**src/rtl/demux14_stream_pkg.sv**
```systemverilog
// Shared types for the 1-to-4 stream demultiplexer.
`default_nettype none

package demux_pkg;

  localparam int LANES = 4;

  typedef logic [1:0] lane_sel_t;

  typedef enum logic [0:0] {
    EMPTY = 1'b0,
    FULL  = 1'b1
  } lane_state_t;

endpackage

`default_nettype wire

```
**src/rtl/demux14_stream_if.sv**
```systemverilog
// Producer/consumer bundle of the demultiplexer: one input stream, four output lanes.
`default_nettype none

interface demux14_stream_if
  import demux_pkg::*;
#(
  parameter int WIDTH = 8,
  parameter int CNT_W = 8
);
  logic [WIDTH-1:0] in_data;
  lane_sel_t        in_sel;
  logic             in_valid;
  logic             in_ready;
  logic [WIDTH-1:0] out_data0;
  logic [WIDTH-1:0] out_data1;
  logic [WIDTH-1:0] out_data2;
  logic [WIDTH-1:0] out_data3;
  logic [LANES-1:0] out_valid;
  logic [LANES-1:0] out_ready;
  logic [CNT_W-1:0] out_cnt0;
  logic [CNT_W-1:0] out_cnt1;
  logic [CNT_W-1:0] out_cnt2;
  logic [CNT_W-1:0] out_cnt3;

  // Environment side: producer plus the four consumers.
  modport master (
    output in_data, in_sel, in_valid, out_ready,
    input  in_ready, out_data0, out_data1, out_data2, out_data3,
    input  out_valid, out_cnt0, out_cnt1, out_cnt2, out_cnt3
  );

  modport slave (
    input  in_data, in_sel, in_valid, out_ready,
    output in_ready, out_data0, out_data1, out_data2, out_data3,
    output out_valid, out_cnt0, out_cnt1, out_cnt2, out_cnt3
  );
endinterface

`default_nettype wire

```
**src/rtl/demux14_stream_lane.sv**
```systemverilog
// One output lane: single-entry data register, valid state and delivered-word counter.
`default_nettype none

module demux_lane
  import demux_pkg::*;
#(
  parameter int WIDTH = 8,
  parameter int CNT_W = 8
) (
  input  wire logic             clk,
  input  wire logic             rst_n,
  input  wire logic             load,
  input  wire logic [WIDTH-1:0] load_data,
  input  wire logic             ready,
  output logic      [WIDTH-1:0] data,
  output logic                  valid,
  output logic      [CNT_W-1:0] cnt
);

  lane_state_t      state_q, state_d;
  logic [WIDTH-1:0] data_q, data_d;
  logic [CNT_W-1:0] cnt_q, cnt_d;
  logic             deliver;

  assign deliver = (state_q == FULL) && ready;

  always_comb begin
    state_d = state_q;
    data_d  = data_q;
    cnt_d   = cnt_q;
    if (deliver) begin
      cnt_d = cnt_q + CNT_W'(1);
    end
    if (load) begin
      data_d = load_data;
    end
    unique case (state_q)
      EMPTY: if (load) state_d = FULL;
      FULL:  if (deliver && !load) state_d = EMPTY;
      default: state_d = EMPTY;
    endcase
  end

  always_ff @(posedge clk or negedge rst_n) begin
    if (!rst_n) begin
      state_q <= EMPTY;
      data_q  <= '0;
      cnt_q   <= '0;
    end else begin
      state_q <= state_d;
      data_q  <= data_d;
      cnt_q   <= cnt_d;
    end
  end

  assign data  = data_q;
  assign valid = (state_q == FULL);
  assign cnt   = cnt_q;

endmodule

`default_nettype wire

```
**src/rtl/demux14_stream.sv**
```systemverilog
// Registered 1-to-4 stream demultiplexer: routes each accepted word to lane in_sel.
`default_nettype none

module demux14_stream
  import demux_pkg::*;
#(
  parameter int WIDTH = 8,
  parameter int CNT_W = 8
) (
  input wire logic          clk,
  input wire logic          rst_n,
  demux14_stream_if.slave   bus
);

  logic [WIDTH-1:0] lane_data [LANES];
  logic [CNT_W-1:0] lane_cnt  [LANES];
  logic [LANES-1:0] lane_valid;
  logic             accept;

  // The selected lane can take a word if it is empty or emptying this cycle.
  assign bus.in_ready = !lane_valid[bus.in_sel] || bus.out_ready[bus.in_sel];
  assign accept       = bus.in_valid && bus.in_ready;

  for (genvar i = 0; i < LANES; i++) begin : g_lane
    demux_lane #(
      .WIDTH (WIDTH),
      .CNT_W (CNT_W)
    ) u_lane (
      .clk       (clk),
      .rst_n     (rst_n),
      .load      (accept && (bus.in_sel == lane_sel_t'(i))),
      .load_data (bus.in_data),
      .ready     (bus.out_ready[i]),
      .data      (lane_data[i]),
      .valid     (lane_valid[i]),
      .cnt       (lane_cnt[i])
    );
  end

  assign bus.out_valid = lane_valid;
  assign bus.out_data0 = lane_data[0];
  assign bus.out_data1 = lane_data[1];
  assign bus.out_data2 = lane_data[2];
  assign bus.out_data3 = lane_data[3];
  assign bus.out_cnt0  = lane_cnt[0];
  assign bus.out_cnt1  = lane_cnt[1];
  assign bus.out_cnt2  = lane_cnt[2];
  assign bus.out_cnt3  = lane_cnt[3];

endmodule

`default_nettype wire

```
**src/flat_wrapper.sv**
```systemverilog
// flat-port wrapper written by rule: the top's interface ports become plain ports
module demux14_stream_flat import demux_pkg::*;
#(
  parameter int WIDTH = 8,
  parameter int CNT_W = 8
)
  (clk, rst_n, bus_in_data, bus_in_sel, bus_in_valid, bus_out_ready, bus_in_ready, bus_out_data0, bus_out_data1, bus_out_data2, bus_out_data3, bus_out_valid, bus_out_cnt0, bus_out_cnt1, bus_out_cnt2, bus_out_cnt3);
  demux14_stream_if #(.WIDTH(WIDTH), .CNT_W(CNT_W)) bus_i ();
  input wire logic clk;
  input wire logic rst_n;
  input wire logic [$bits(bus_i.in_data)-1:0] bus_in_data;
  input wire logic [$bits(bus_i.in_sel)-1:0] bus_in_sel;
  input wire logic [$bits(bus_i.in_valid)-1:0] bus_in_valid;
  input wire logic [$bits(bus_i.out_ready)-1:0] bus_out_ready;
  output wire logic [$bits(bus_i.in_ready)-1:0] bus_in_ready;
  output wire logic [$bits(bus_i.out_data0)-1:0] bus_out_data0;
  output wire logic [$bits(bus_i.out_data1)-1:0] bus_out_data1;
  output wire logic [$bits(bus_i.out_data2)-1:0] bus_out_data2;
  output wire logic [$bits(bus_i.out_data3)-1:0] bus_out_data3;
  output wire logic [$bits(bus_i.out_valid)-1:0] bus_out_valid;
  output wire logic [$bits(bus_i.out_cnt0)-1:0] bus_out_cnt0;
  output wire logic [$bits(bus_i.out_cnt1)-1:0] bus_out_cnt1;
  output wire logic [$bits(bus_i.out_cnt2)-1:0] bus_out_cnt2;
  output wire logic [$bits(bus_i.out_cnt3)-1:0] bus_out_cnt3;
  assign bus_i.in_data = bus_in_data;
  assign bus_i.in_sel = bus_in_sel;
  assign bus_i.in_valid = bus_in_valid;
  assign bus_i.out_ready = bus_out_ready;
  assign bus_in_ready = bus_i.in_ready;
  assign bus_out_data0 = bus_i.out_data0;
  assign bus_out_data1 = bus_i.out_data1;
  assign bus_out_data2 = bus_i.out_data2;
  assign bus_out_data3 = bus_i.out_data3;
  assign bus_out_valid = bus_i.out_valid;
  assign bus_out_cnt0 = bus_i.out_cnt0;
  assign bus_out_cnt1 = bus_i.out_cnt1;
  assign bus_out_cnt2 = bus_i.out_cnt2;
  assign bus_out_cnt3 = bus_i.out_cnt3;
  demux14_stream #(.WIDTH(WIDTH), .CNT_W(CNT_W)) u_core (.clk(clk), .rst_n(rst_n), .bus(bus_i));
endmodule
```
**config.mk**
```make
export PLATFORM = ihp-sg13g2
export DESIGN_NAME = demux14_stream_flat
export DESIGN_NICKNAME = d
export VERILOG_FILES = /design/src/rtl/demux14_stream_pkg.sv /design/src/rtl/demux14_stream_if.sv /design/src/rtl/demux14_stream_lane.sv /design/src/rtl/demux14_stream.sv /design/src/flat_wrapper.sv
export SDC_FILE = /design/constraint.sdc
export NUM_CORES = 1
export LEC_CHECK = 0
export ABC_AREA = 1
export BUFFER_PORTS_ARGS = -buffer_cell sg13g2_buf_1
export CAP_MARGIN = 40
export CORE_MARGIN = 20
export CORE_UTILIZATION = 35
export CTS_CLUSTER_SIZE = 8
export DETAILED_ROUTE_END_ITERATION = 8
export GPL_ROUTABILITY_DRIVEN = 0
export REMOVE_ABC_BUFFERS = 1
export SLEW_MARGIN = 25
export SYNTH_ARGS = -nofsm -noshare
export SYNTH_HDL_FRONTEND = slang
export SYNTH_SLANG_ARGS = --single-unit
```
**constraint.sdc**
```tcl
create_clock -name clk -period 1.1 [get_ports clk]
set_input_delay 0.11 -clock clk [delete_from_list [all_inputs] [get_ports clk]]
set_output_delay 0.11 -clock clk [all_outputs]
set_load 0.03 [all_outputs]
```
**Word level (Yosys, flattened, before mapping)**

Index checks and enable logic that the tools add are counted.
W data, S select, Z words.

- Add/sub/neg operators: 4
- $lt $le $gt $ge: 1
- Equality and inequality tests: 3
- Muxes and demuxes: 16
- Bitwise operators: 4
- Reductions and logical operators: 20

Operators by type and width:

| kind | number |
|---|---|
| $add A8 B1 Y8 const B | 4 |
| $logic_and A1 B1 Y1 | 13 |
| $mux W1 | 10 |
| $pmux W1 S2 | 4 |
| $logic_not A1 Y1 | 5 |
| $bmux W1 S2 | 2 |
| $eq A2 B2 Y1 const B | 2 |
| $not A1 Y1 | 4 |
| $lt A2 B3 Y1 const B | 1 |
| $eq A2 B1 Y1 const B | 1 |
| $logic_not A2 Y1 | 1 |
| $logic_or A1 B1 Y1 | 1 |

- Register bits: 68
- Input bits: 17
- Output and inout port bits: 69

**Longest topological paths before layout**

Gate-level depths: netlist of the first run.

- Depth after elaboration: 10
- Mapped depth: 11
- Gate-level depth less buffers: 9

**Hierarchy**

From an unflattened synthesis of the first run, not the netlist that was laid out.

- Cells, all modules: 253
- Area total of the unflattened synthesis: 5339.8 sq um

By module, submodules not included:

| module | times used | cells each | area an instance (sq um) | seq. area each (sq um) |
|---|---|---|---|---|
| demux_lane | 4 | 56 | 1271.9 | 832.8 |
| demux14_stream | 1 | 29 | 252.2 | 0.0 |

**Worst setup path before layout of the first run**

No wires, ideal clock.

- Path type: reg2reg
- Start: register u_core.g_lane[0].u_lane.cnt_q[0]
- End: register u_core.g_lane[0].u_lane.cnt_q[7]
- Library setup time: 0.126 ns
- Data arrival time: 0.915 ns
- Path slack: 0.059 ns
- Cell stages (with the launch flop): 7
- Path buffers: 0
- Clock period less this slack: 1.041 ns
- Cell sequence: dfrbpq_1 nand2_1 nor2_2 nand3_1 nor3_2 nand2_1 xnor2_1

- Longest elaborated chain between the ends: 1

RTL lines:

| what | RTL line | source |
|---|---|---|
| start: declaration | demux14_stream_lane.sv:22 | `logic [CNT_W-1:0] cnt_q, cnt_d;` |
| start signal: assignment | demux14_stream_lane.sv:52 | `cnt_q <= cnt_d;` |
| $add A8 B1 Y8 | demux14_stream_lane.sv:32 | `cnt_d = cnt_q + CNT_W'(1);` |

No other way between the ends.
A chain may end at the register's enable or synchronous reset.

**Final worst setup path of the first run**

- Start: register u_core.g_lane[3].u_lane.state_q
- End: output bus_in_ready

- Longest elaborated chain between the ends: 4

RTL lines:

| what | RTL line | source |
|---|---|---|
| start: declaration | demux14_stream_lane.sv:20 | `lane_state_t state_q, state_d;` |
| start signal: assignment | demux14_stream_lane.sv:50 | `state_q <= state_d;` |
| $bmux W1 S2 | demux14_stream.sv:21 | `assign bus.in_ready = !lane_valid[bus.in_sel] \|\| bus.out_ready[bus.in_sel];` |
| $mux W1 (not written as such) | demux14_stream.sv:21 |  |
| $logic_not A1 Y1 | demux14_stream.sv:21 |  |
| $logic_or A1 B1 Y1 | demux14_stream.sv:21 |  |
| end: declaration | flat_wrapper.sv:15 | `output wire logic [$bits(bus_i.in_ready)-1:0] bus_in_ready;` |

No other way between the ends. The select of a mux whose other input is x is not followed.

==> results.py, run 1 <==
metrics = {
    "run_status": {
        "outcome": "complete, but fails checks",
        "violations": "fanout limit",
    },
    "timing": {
        "setup_viol_count_final": 0,
        "max_freq_mhz": 915,
        "finClkSkew_ns": 0.00314,
        "min_period_ns": 1.09,
        "hold-worst-slack_ns": 0.0248,
        "pins_over_their_fanout_limit": 1,
        "timing.final.hold_violations": 0,
        "report.final.slew_viol_count": 0,
        "worstMarginPinSlew_ns": 0.233,
        "layout_worst_path_cycle_share_pct": 99.4,
        "maxSlewHeadroom_pct": 90.7,
        "grt_setup_unrepaired": "yes",
    },
    "detailed_routing": {
        "drt-total-wl_mm": 11.3,
        "drt_first_pass_iters": 4,
        "drc": 0,
        "viasPerCell": 5.48,
        "post_drt_wl_per_cell_microns": 25.1,
        "vias_after_detailed_routing": 2460,
        "first_iter_violations": 73,
        "antenna_violating_nets_post_route": 0,
    },
    "grt": {
        "grtUsageTotal_pct": 5.67,
        "grt_start_max_net_pins": 17,
        "globalRoute.totalOverflow": 0,
        "antenna_found_initial": 0,
        "number_of_global_route_vias_before_repair": 2590,
        "grt_first_pass_wirelength_mm": 16.7,
    },
    "floorplanning": {
        "total_number_of_tap_cells": 0,
        "initial_utilization_pct": 36.2,
        "num_io_pins": 86,
        "dieArea_sq_um": 27100,
        "floorplan.rows": 32,
        "die_width_microns": 165,
        "floorplan.core_area_sq_um": 15000,
        "dieHeight_microns": 165,
    },
    "clock_tree": {
        "cts.reportedPaths.clkPinSlew_ns": 0.03,
        "clock_tree.root_cell": "sg13g2_buf_4",
        "tritoncts": "done",
        "cts-root-to-sink-buffers": 2,
        "clock-sinks": 68,
        "clk-insertion-delay-late_ns": 0.33,
        "ctsHtreeMaxLevel": 4,
        "cts_inserted_buffers": 17,
    },
    "power": {
        "power-per-cell-area_nw_per_um2": 1120,
        "power.ir.vdd_worst_mv": 11.7,
        "power.static_leakage_nw": 541,
    },
    "critical_path": {
        "length_in_cells_of_the_worst_reg_to_reg_path": 7,
        "r2r_slack_ns": 0.05,
        "type_of_destination_of_the_critical_path": "output port",
        "critPathMaxFanout": 5,
        "r2r-end": "u_core.g_lane[0].u_lane.cnt[7]",
        "critical_path_class": "reg -> out",
        "worst_r2r_startpoint": "u_core.g_lane[0].u_lane.valid",
        "worst_ep_arrival_time_ns": 0.98,
        "worstPathRequired_ns": 0.99,
        "crit_path_start_kind": "flip-flop",
    },
    "min_path": {
        "min-delay-start": "bus_in_data[7]",
        "hold_depth": 3,
        "hold_end": "u_core.g_lane[2].u_lane.data[7]",
        "worstHoldPathType": "in -> reg",
    },
    "place": {
        "portBuffers": 85,
        "hpwlAfterDp_mm": 8.74,
    },
    "finish": {
        "layout_commonest_cell": "sg13g2_buf_1",
        "mostFrequentLayoutCells": "sg13g2_buf_1, sg13g2_nand2_1, sg13g2_dfrbpq_1",
        "nNetsFinal": 456,
        "post-route-util_pct": 46.1,
        "n_antenna_cell": 0,
        "post_route_cells_drive_above_1_share_pct": 13.1,
        "area.growth.synth_to_final_pct": 27.5,
    },
    "synth": {
        "yosysTopAreaCellShare_pct": 61.2,
        "postSynthRegisterBits": 68,
        "synth_top_cell_by_area": "sg13g2_dfrbpq_1",
        "post_synth.cell_area_avg_sq_um": 18.5,
        "ys_seq_area_share_pct": 61.2,
        "synth.distinct_cells": 20,
        "syn-cell-area_sq_um": 5440,
        "synthesis.yosys.warnings": 1,
        "synthTopCellsByArea": "sg13g2_dfrbpq_1, sg13g2_nand2_1, sg13g2_nand4_1, sg13g2_xnor2_1, sg13g2_xor2_1",
        "netlist_instances": 294,
    },
    "flow_run": {
        "drv.max_cap_violation_count": 0,
    },
}
-- stage by stage --
stage	power [mW]	setup slack [ns]	instances	instance area [sq um]	TNS (ns)
2_1_floorplan	5.33	-0.209	278	5230	-7.35
3_3_place_gp	5.91	0.0417	404	6210	0
3_5_place_dp	5.95	-0.0183	404	6210	-0.152
4_1_cts	7.83	-0.0376	439	6790	-0.0376
5_1_grt	8.11	-0.0733	449	6940	-0.122
6_report	7.77	0.00699	449	6940	0
-- worst max path at each step --
stage                                  startpoint                         endpoint  slack [ns]  depth (start not counted)
finish              u_core.g_lane[3].u_lane.valid                     bus_in_ready       0.007                          7
global route        u_core.g_lane[1].u_lane.valid                     bus_in_ready       -0.07                          7
CTS                 u_core.g_lane[0].u_lane.valid                     bus_in_ready       -0.04                          7
detailed placement                  bus_in_sel[0]  u_core.g_lane[2].u_lane.data[5]       -0.02                         11
global placement                    bus_in_sel[0]  u_core.g_lane[3].u_lane.data[1]        0.04                         11
floorplan           u_core.g_lane[0].u_lane.valid  u_core.g_lane[0].u_lane.data[0]       -0.21                          8
-- cells by family (layout without fill, tap and decap cells) --
kind of cell	Yosys count	count (layout)	share of synthesized area, %
AO/OA/AOI/OAI	13	13	2.17
buffers and inverters	33	188	5.70
XOR/XNOR	24	24	6.40
flip-flops	68	68	61.2
AND/OR/NAND/NOR	156	156	24.5
-- flip-flops by register name, summed over array words and instances, names as in the netlist --
register and flops:
u_core.g_lane.u_lane.cnt 32, u_core.g_lane.u_lane.data 32, u_core.g_lane.u_lane.valid 4
-- worst max-delay path: stages, from the launching register on --
cell and delay [ns]:
sg13g2_dfrbpq_2 0.20, sg13g2_inv_2 0.04, sg13g2_nor2_2 0.06, sg13g2_nor2_1 0.04
sg13g2_nand2_1 0.05, sg13g2_nand2_2 0.08, sg13g2_buf_8 0.10, sg13g2_buf_8 0.08
-- what timing repair did --
item	4_1_cts	5_1_grt
hold buffers	5	1
gates resized for setup	8	18
pin swaps	0	3
setup buffers	1	9
setup endpoints to repair	1	36
hold endpoints to repair	7	1
-- cell type report --
cell class | instances | area [sq um]
fillers | 913 | 8100
multi-input cells | 193 | 1830
clock inverters | 12 | 65.3
inverters | 17 | 103
repair buffers | 142 | 1210
clock buffers | 17 | 392
flip-flops and latches | 68 | 3340
-- synth_stat cells (all sizes together) --
cell    count
a21oi       6
buf        16
dfrbpq     68
inv        17
nand2      86
nand3      12
nand4      32
nor2       11
nor2b      11
nor3        4
o21ai       7
xnor2      15
xor2        9
-- per-layer routing --
metal   wire length [microns]  global-route usage, %  vias to the layer above  part of all wire, %
Metal2                   5670                   12.5                     1103                   50
Metal5                      3                      0                        -                0.027
Metal4                    139                      0                        2                  1.2
Metal3                   5480                   10.3                       34                   49
Metal1                      -                      -                     1321                    -
-- power breakdown --
part / switching (mW) / internal, mW
logic: 1.04 / 0.505
registers: 0.261 / 4.13
clock network: 0.706 / 1.13
total: 2.01 / 5.76
(Power assumes the default switching activity.)
==> run 2, diff against run 1 <==
--- a/config.mk
+++ b/config.mk
@@ -13,6 +13,7 @@
 export CTS_CLUSTER_SIZE = 8
 export DETAILED_ROUTE_END_ITERATION = 8
 export GPL_ROUTABILITY_DRIVEN = 0
+export PLACE_DENSITY = 0.69
 export REMOVE_ABC_BUFFERS = 1
 export SLEW_MARGIN = 25
 export SYNTH_ARGS = -nofsm -noshare
==> results.py, run 2 (synthesis gave the netlist of run 1 again) <==
metrics = {
    "run_status": {
        "outcome": "complete, but fails checks",
        "violations": "fanout limit, setup timing",
    },
    "finish": {
        "n_antenna_cell": 0,
        "mostFrequentLayoutCells": "sg13g2_buf_1, sg13g2_nand2_1, sg13g2_dfrbpq_1",
        "post-route-util_pct": 47.0,
        "post_route_cells_drive_above_1_share_pct": 13.4,
        "multi_input_combinational_cell_area_sq_um": 1830,
        "sequential_cell_area_sq_um": 3340,
        "fillerInstances": 893,
        "area.growth.synth_to_final_pct": 29.8,
        "layout_commonest_cell": "sg13g2_buf_1",
        "nNetsFinal": 463,
        "finalNonFillerCells": 456,
    },
    "place": {
        "hpwlAfterDp_mm": 9.15,
        "portBuffers": 85,
        "numPlacedInstances": 409,
    },
    "clock_tree": {
        "ctsHtreeMaxLevel": 4,
        "cts_inserted_buffers": 17,
        "tritoncts": "done",
        "clock_tree.root_cell": "sg13g2_buf_4",
        "clk-insertion-delay-late_ns": 0.33,
        "cts-root-to-sink-buffers": 2,
        "clock-sinks": 68,
        "cts.reportedPaths.clkPinSlew_ns": 0.03,
    },
    "floorplanning": {
        "floorplan.rows": 32,
        "total_number_of_tap_cells": 0,
        "num_io_pins": 86,
        "die_width_microns": 165,
        "dieHeight_microns": 165,
        "dieArea_sq_um": 27100,
        "floorplan.core_area_sq_um": 15000,
        "initial_utilization_pct": 36.2,
    },
    "critical_path": {
        "worstPathRequired_ns": 0.99,
        "critical_path.cell_chain": "inv_4, nor3_2, nor2_1, nand2_1, nand2_2, buf_8, buf_16, buf_16",
        "timing.critical_path.max_delay_family": "buffers and inverters",
        "buf_inv_on_cp": 4,
        "worst_r2r_startpoint": "u_core.g_lane[0].u_lane.valid",
        "critical_path.startpoint": "u_core.g_lane[0].u_lane.valid",
        "critical_path_class": "reg -> out",
        "crit_path_start_kind": "flip-flop",
        "worst_ep_arrival_time_ns": 1.01,
        "critical-path-top-cell-by-count": "sg13g2_buf_16",
        "critPathMaxFanout": 2,
        "cpPeakStageDelay_ns": 0.20,
        "cell_with_the_biggest_individual_delay_on_the_critical_path": "sg13g2_dfrbpq_2",
        "type_of_destination_of_the_critical_path": "output port",
    },
    "flow_run": {
        "drv.max_cap_violation_count": 0,
    },
    "timing": {
        "setup_tns_ns": -0.0163,
        "finClkSkew_ns": 0.00421,
        "max_freq_mhz": 896,
        "timing.final.hold_violations": 0,
        "worstMarginPinSlew_ns": 0.246,
        "report.final.slew_viol_count": 0,
        "grt_setup_unrepaired": "yes",
        "pins_over_their_fanout_limit": 1,
        "maxSlewHeadroom_pct": 90.2,
        "setup_viol_count_final": 1,
        "layout_worst_path_cycle_share_pct": 101,
        "layout_setup_ws_ns": -0.0163,
        "min_period_ns": 1.12,
    },
    "power": {
        "pwr-share-comb_pct": 20.2,
        "power.static_leakage_nw": 540,
        "power-per-cell-area_nw_per_um2": 1110,
        "design_power_total_mw": 7.84,
        "pwr-share-clk_pct": 23.6,
        "power.sequential.fraction_pct": 56.2,
        "internal-power_mw": 5.78,
        "power.ir.vdd_worst_mv": 26.1,
        "power_switching_share_pct": 26.3,
        "power_switching_mw": 2.06,
    },
    "detailed_routing": {
        "viasPerCell": 5.44,
        "routedLengthmetal2_mm": 6.20,
        "first_iter_violations": 92,
        "post_drt_wl_per_cell_microns": 25.9,
        "drt_first_pass_iters": 4,
        "routed-wl-metal4_microns": 157,
        "vias_after_detailed_routing": 2482,
        "drc": 0,
        "wl_metal3_mm": 5.47,
        "antenna_violating_nets_post_route": 0,
        "drt-total-wl_mm": 11.8,
    },
    "grt": {
        "number_of_global_route_vias_before_repair": 2684,
        "grtUsageTotal_pct": 6.04,
        "grt_first_pass_wirelength_mm": 18.0,
        "grt_start_max_net_pins": 17,
        "antenna_found_initial": 0,
        "globalRoute.totalOverflow": 0,
    },
    "min_path": {
        "worstHoldPathType": "in -> reg",
        "min-delay-start": "bus_in_data[0]",
    },
}
==> run 2: cell types whose count changed in the layout (fill, tap and decap cells not counted), sizes merged <==
cell | before | now
buf | 153 | 162
dlygate4sd3 | 6 | 4
==> run 2: metal layers <==
metal / GRT usage (%) / vias to the layer above / part of all wire [%]
Metal5: 0 / - / 0
Metal3: 10.0 / 28 / 46
Metal1: - / 1333 / -
Metal4: 0 / 0 / 1.3
Metal2: 14.7 / 1121 / 52
==> run 2: what timing repair did <==
item,4_1_cts,5_1_grt
hold buffers,4,0
pin swaps,3,8
setup endpoints to repair,1,41
hold endpoints to repair,4,0
setup buffers,10,6
resized for setup,17,10
==> run 2: area by class of cell <==
cell class / instances / area share (%)
Sequential cell: 68 / 47.3
Multi-Input combinational cell: 193 / 25.8
Timing Repair Buffer: 149 / 18.9
Clock buffer: 17 / 5.55
Inverter: 17 / 1.52
Clock inverter: 12 / 0.925
==> run 2: power by group through the flow <==
stage	combinational [mW]	sequential (mW)	clock, mW
final	1.59	4.40	1.85
after global routing	1.72	4.46	2.00
after CTS	1.61	4.41	1.89
after detailed placement	1.55	4.43	0
after global placement	1.52	4.41	0
after floorplan	0.393	4.94	0
==> run 2: final timing paths <==
path,to,cells after the start,slack (ns)
worst max-delay path,bus_in_ready,8,-0.02
worst min-delay path,u_core.g_lane[3].u_lane.data[0],3,0.02
worst max register to register,u_core.g_lane[0].u_lane.cnt[6],7,0.04
worst min register to register,u_core.g_lane[2].u_lane.cnt[7],1,0.28
max in group asynchronous,u_core.g_lane[0].u_lane.cnt[2],3,0.62
min in group asynchronous,u_core.g_lane[1].u_lane.data[6],1,0.16
==> run 2: worst reg2reg max path: cells and delay by family (launching register included) <==
kind | cells | stage delay (ns)
and+or+nand+nor | 4 | 0.45
buffers and inverters | 2 | 0.21
DFF | 1 | 0.20
xor gates and xnor gates | 1 | 0.09
==> run 2: per-stage QoR <==
| stage | area, sq um | hold WS (ns) | setup WS [ns] |
|---|---|---|---|
| finish | 7060 | 0.0233 | -0.0163 |
| global route | 7060 | 0.00799 | -0.0823 |
| CTS | 6980 | 0.00987 | -0.0387 |
| detailed placement | 6300 | 0.273 | -0.0105 |
| global placement | 6300 | 0.268 | 0.0440 |
| floorplan | 5230 | 0.184 | -0.209 |
==> run 3, diff against run 2 <==
--- a/config.mk
+++ b/config.mk
@@ -15,6 +15,7 @@
 export GPL_ROUTABILITY_DRIVEN = 0
 export PLACE_DENSITY = 0.69
 export REMOVE_ABC_BUFFERS = 1
+export SETUP_SLACK_MARGIN = 0.02
 export SLEW_MARGIN = 25
 export SYNTH_ARGS = -nofsm -noshare
 export SYNTH_HDL_FRONTEND = slang
==> results.py, run 3 (synthesis gave the netlist of run 1 again) <==
metrics = {
    "place": {
        "portBuffers": 85,
        "numPlacedInstances": 409,
        "hpwlAfterDp_mm": 9.15,
        "preCtsSetupSlack_ns": -0.0105,
    },
    "finish": {
        "n_antenna_cell": 0,
        "sequential_cell_area_sq_um": 3340,
        "nNetsFinal": 466,
        "finalNonFillerCells": 459,
        "multi_input_combinational_cell_area_sq_um": 1880,
        "area.growth.synth_to_final_pct": 31.6,
        "mostFrequentLayoutCells": "sg13g2_buf_1, sg13g2_nand2_1, sg13g2_dfrbpq_1",
        "fillerInstances": 889,
        "layout_commonest_cell": "sg13g2_buf_1",
        "post_route_cells_drive_above_1_share_pct": 17.2,
    },
    "run_status": {
        "violations": "fanout limit, setup timing",
        "outcome": "complete, but fails checks",
    },
    "timing": {
        "timing.final.hold_violations": 0,
        "grt_setup_unrepaired": "yes",
        "setup_viol_count_final": 1,
        "maxSlewHeadroom_pct": 90.2,
        "worstMarginPinSlew_ns": 0.246,
        "pins_over_their_fanout_limit": 1,
        "max_freq_mhz": 895,
        "layout_setup_ws_ns": -0.0172,
        "hold-worst-slack_ns": 0.0238,
        "layout_worst_path_cycle_share_pct": 102,
        "finClkSkew_ns": 0.00426,
        "min_period_ns": 1.12,
        "report.final.slew_viol_count": 0,
    },
    "detailed_routing": {
        "antenna_violating_nets_post_route": 0,
        "drt_first_pass_iters": 4,
        "post_drt_wl_per_cell_microns": 25.9,
        "viasPerCell": 5.43,
        "vias_after_detailed_routing": 2492,
        "drc": 0,
        "drt-total-wl_mm": 11.9,
        "first_iter_violations": 91,
    },
    "floorplanning": {
        "floorplan.rows": 32,
        "dieArea_sq_um": 27100,
        "num_io_pins": 86,
        "die_width_microns": 165,
        "initial_utilization_pct": 36.2,
        "dieHeight_microns": 165,
        "total_number_of_tap_cells": 0,
        "floorplan.core_area_sq_um": 15000,
    },
    "critical_path": {
        "worst_r2r_startpoint": "u_core.g_lane[0].u_lane.valid",
        "critical_path.startpoint": "u_core.g_lane[0].u_lane.valid",
        "length_in_cells_of_the_worst_reg_to_reg_path": 8,
        "type_of_destination_of_the_critical_path": "output port",
        "crit_path_start_kind": "flip-flop",
        "critical_path_class": "reg -> out",
        "critPathMaxFanout": 2,
        "worst_ep_arrival_time_ns": 1.01,
        "worstPathRequired_ns": 0.99,
    },
    "clock_tree": {
        "clock_tree.root_cell": "sg13g2_buf_4",
        "cts-root-to-sink-buffers": 2,
        "cts.reportedPaths.clkPinSlew_ns": 0.03,
        "clock-sinks": 68,
        "cts_inserted_buffers": 17,
        "clk-insertion-delay-late_ns": 0.33,
        "tritoncts": "done",
        "ctsHtreeMaxLevel": 4,
    },
    "power": {
        "design_power_total_mw": 7.87,
        "power.static_leakage_nw": 535,
        "power-per-cell-area_nw_per_um2": 1100,
        "power.ir.vdd_worst_mv": 18.6,
    },
    "min_path": {
        "min-delay-start": "bus_in_data[2]",
        "worstHoldPathType": "in -> reg",
        "hold_depth": 3,
    },
    "grt": {
        "grtUsageTotal_pct": 6.04,
        "antenna_found_initial": 0,
        "number_of_global_route_vias_before_repair": 2682,
        "globalRoute.totalOverflow": 0,
        "grt_start_max_net_pins": 17,
        "grt_first_pass_wirelength_mm": 18.0,
    },
    "flow_run": {
        "drv.max_cap_violation_count": 0,
    },
}
-- run 3: changes by cell type in the layout (fill, tap and decap cells not counted), sizes merged --
| cell | previous run | this run |
|---|---|---|
| buf | 162 | 165 |
-- run 3: what timing repair did --
| action | in CTS | in global routing |
|---|---|---|
| endpoints found under the hold margin | 4 | 0 |
| setup buffers | 10 | 8 |
| resized for setup | 17 | 29 |
| pin swaps | 3 | 8 |
| hold buffers | 4 | 0 |
| setup endpoints to repair | 1 | 43 |
-- run 3: metal layers --
metal   vias up  routed length (microns)  track usage (%)  part of all wire (%)
Metal2     1126                     6200             14.7                    52
Metal4        0                      190                0                   1.6
Metal1     1337                        -                -                     -
Metal5        -                        0                0                     0
Metal3       29                     5500             10.0                    46
-- run 3: worst paths after layout --
path | endpoint | slack (ns)
min in group asynchronous | u_core.g_lane[1].u_lane.data[6] | 0.16
max | bus_in_ready | -0.02
min | u_core.g_lane[3].u_lane.data[2] | 0.02
max in group asynchronous | u_core.g_lane[0].u_lane.cnt[2] | 0.61
min reg2reg | u_core.g_lane[2].u_lane.cnt[7] | 0.28
max reg2reg | u_core.g_lane[0].u_lane.cnt[5] | 0.03
-- run 3: cell type report --
cell class | instances | area share, %
multi-input combinational | 193 | 26.2
clock inverter | 12 | 0.912
clock buffer | 17 | 5.47
timing repair buffer | 152 | 19.2
sequential | 68 | 46.6
inverter | 17 | 1.55
-- run 3: critical path, cell delays in order (launching register included) --
cell and delay, ns:
sg13g2_dfrbpq_2 0.20, sg13g2_inv_4 0.03, sg13g2_nor3_2 0.07, sg13g2_nor2_2 0.05, sg13g2_nand2_2 0.04, sg13g2_nand2_2 0.06
sg13g2_buf_8 0.09, sg13g2_buf_16 0.07, sg13g2_buf_16 0.07
-- run 3: metrics by stage --
stage	util (%)	area [sq um]	TNS [ns]
6_report	47.6	7160	-0.0172
5_1_grt	47.6	7160	-0.294
4_1_cts	46.4	6980	-0.0661
3_5_place_dp	41.9	6300	-0.0142
3_3_place_gp	41.9	6300	0
2_1_floorplan	-	5230	-7.35
-- run 3: where the power goes --
group / internal, mW / switching [mW]
combinational: 0.539 / 1.07
clock: 1.13 / 0.723
sequential: 4.13 / 0.277
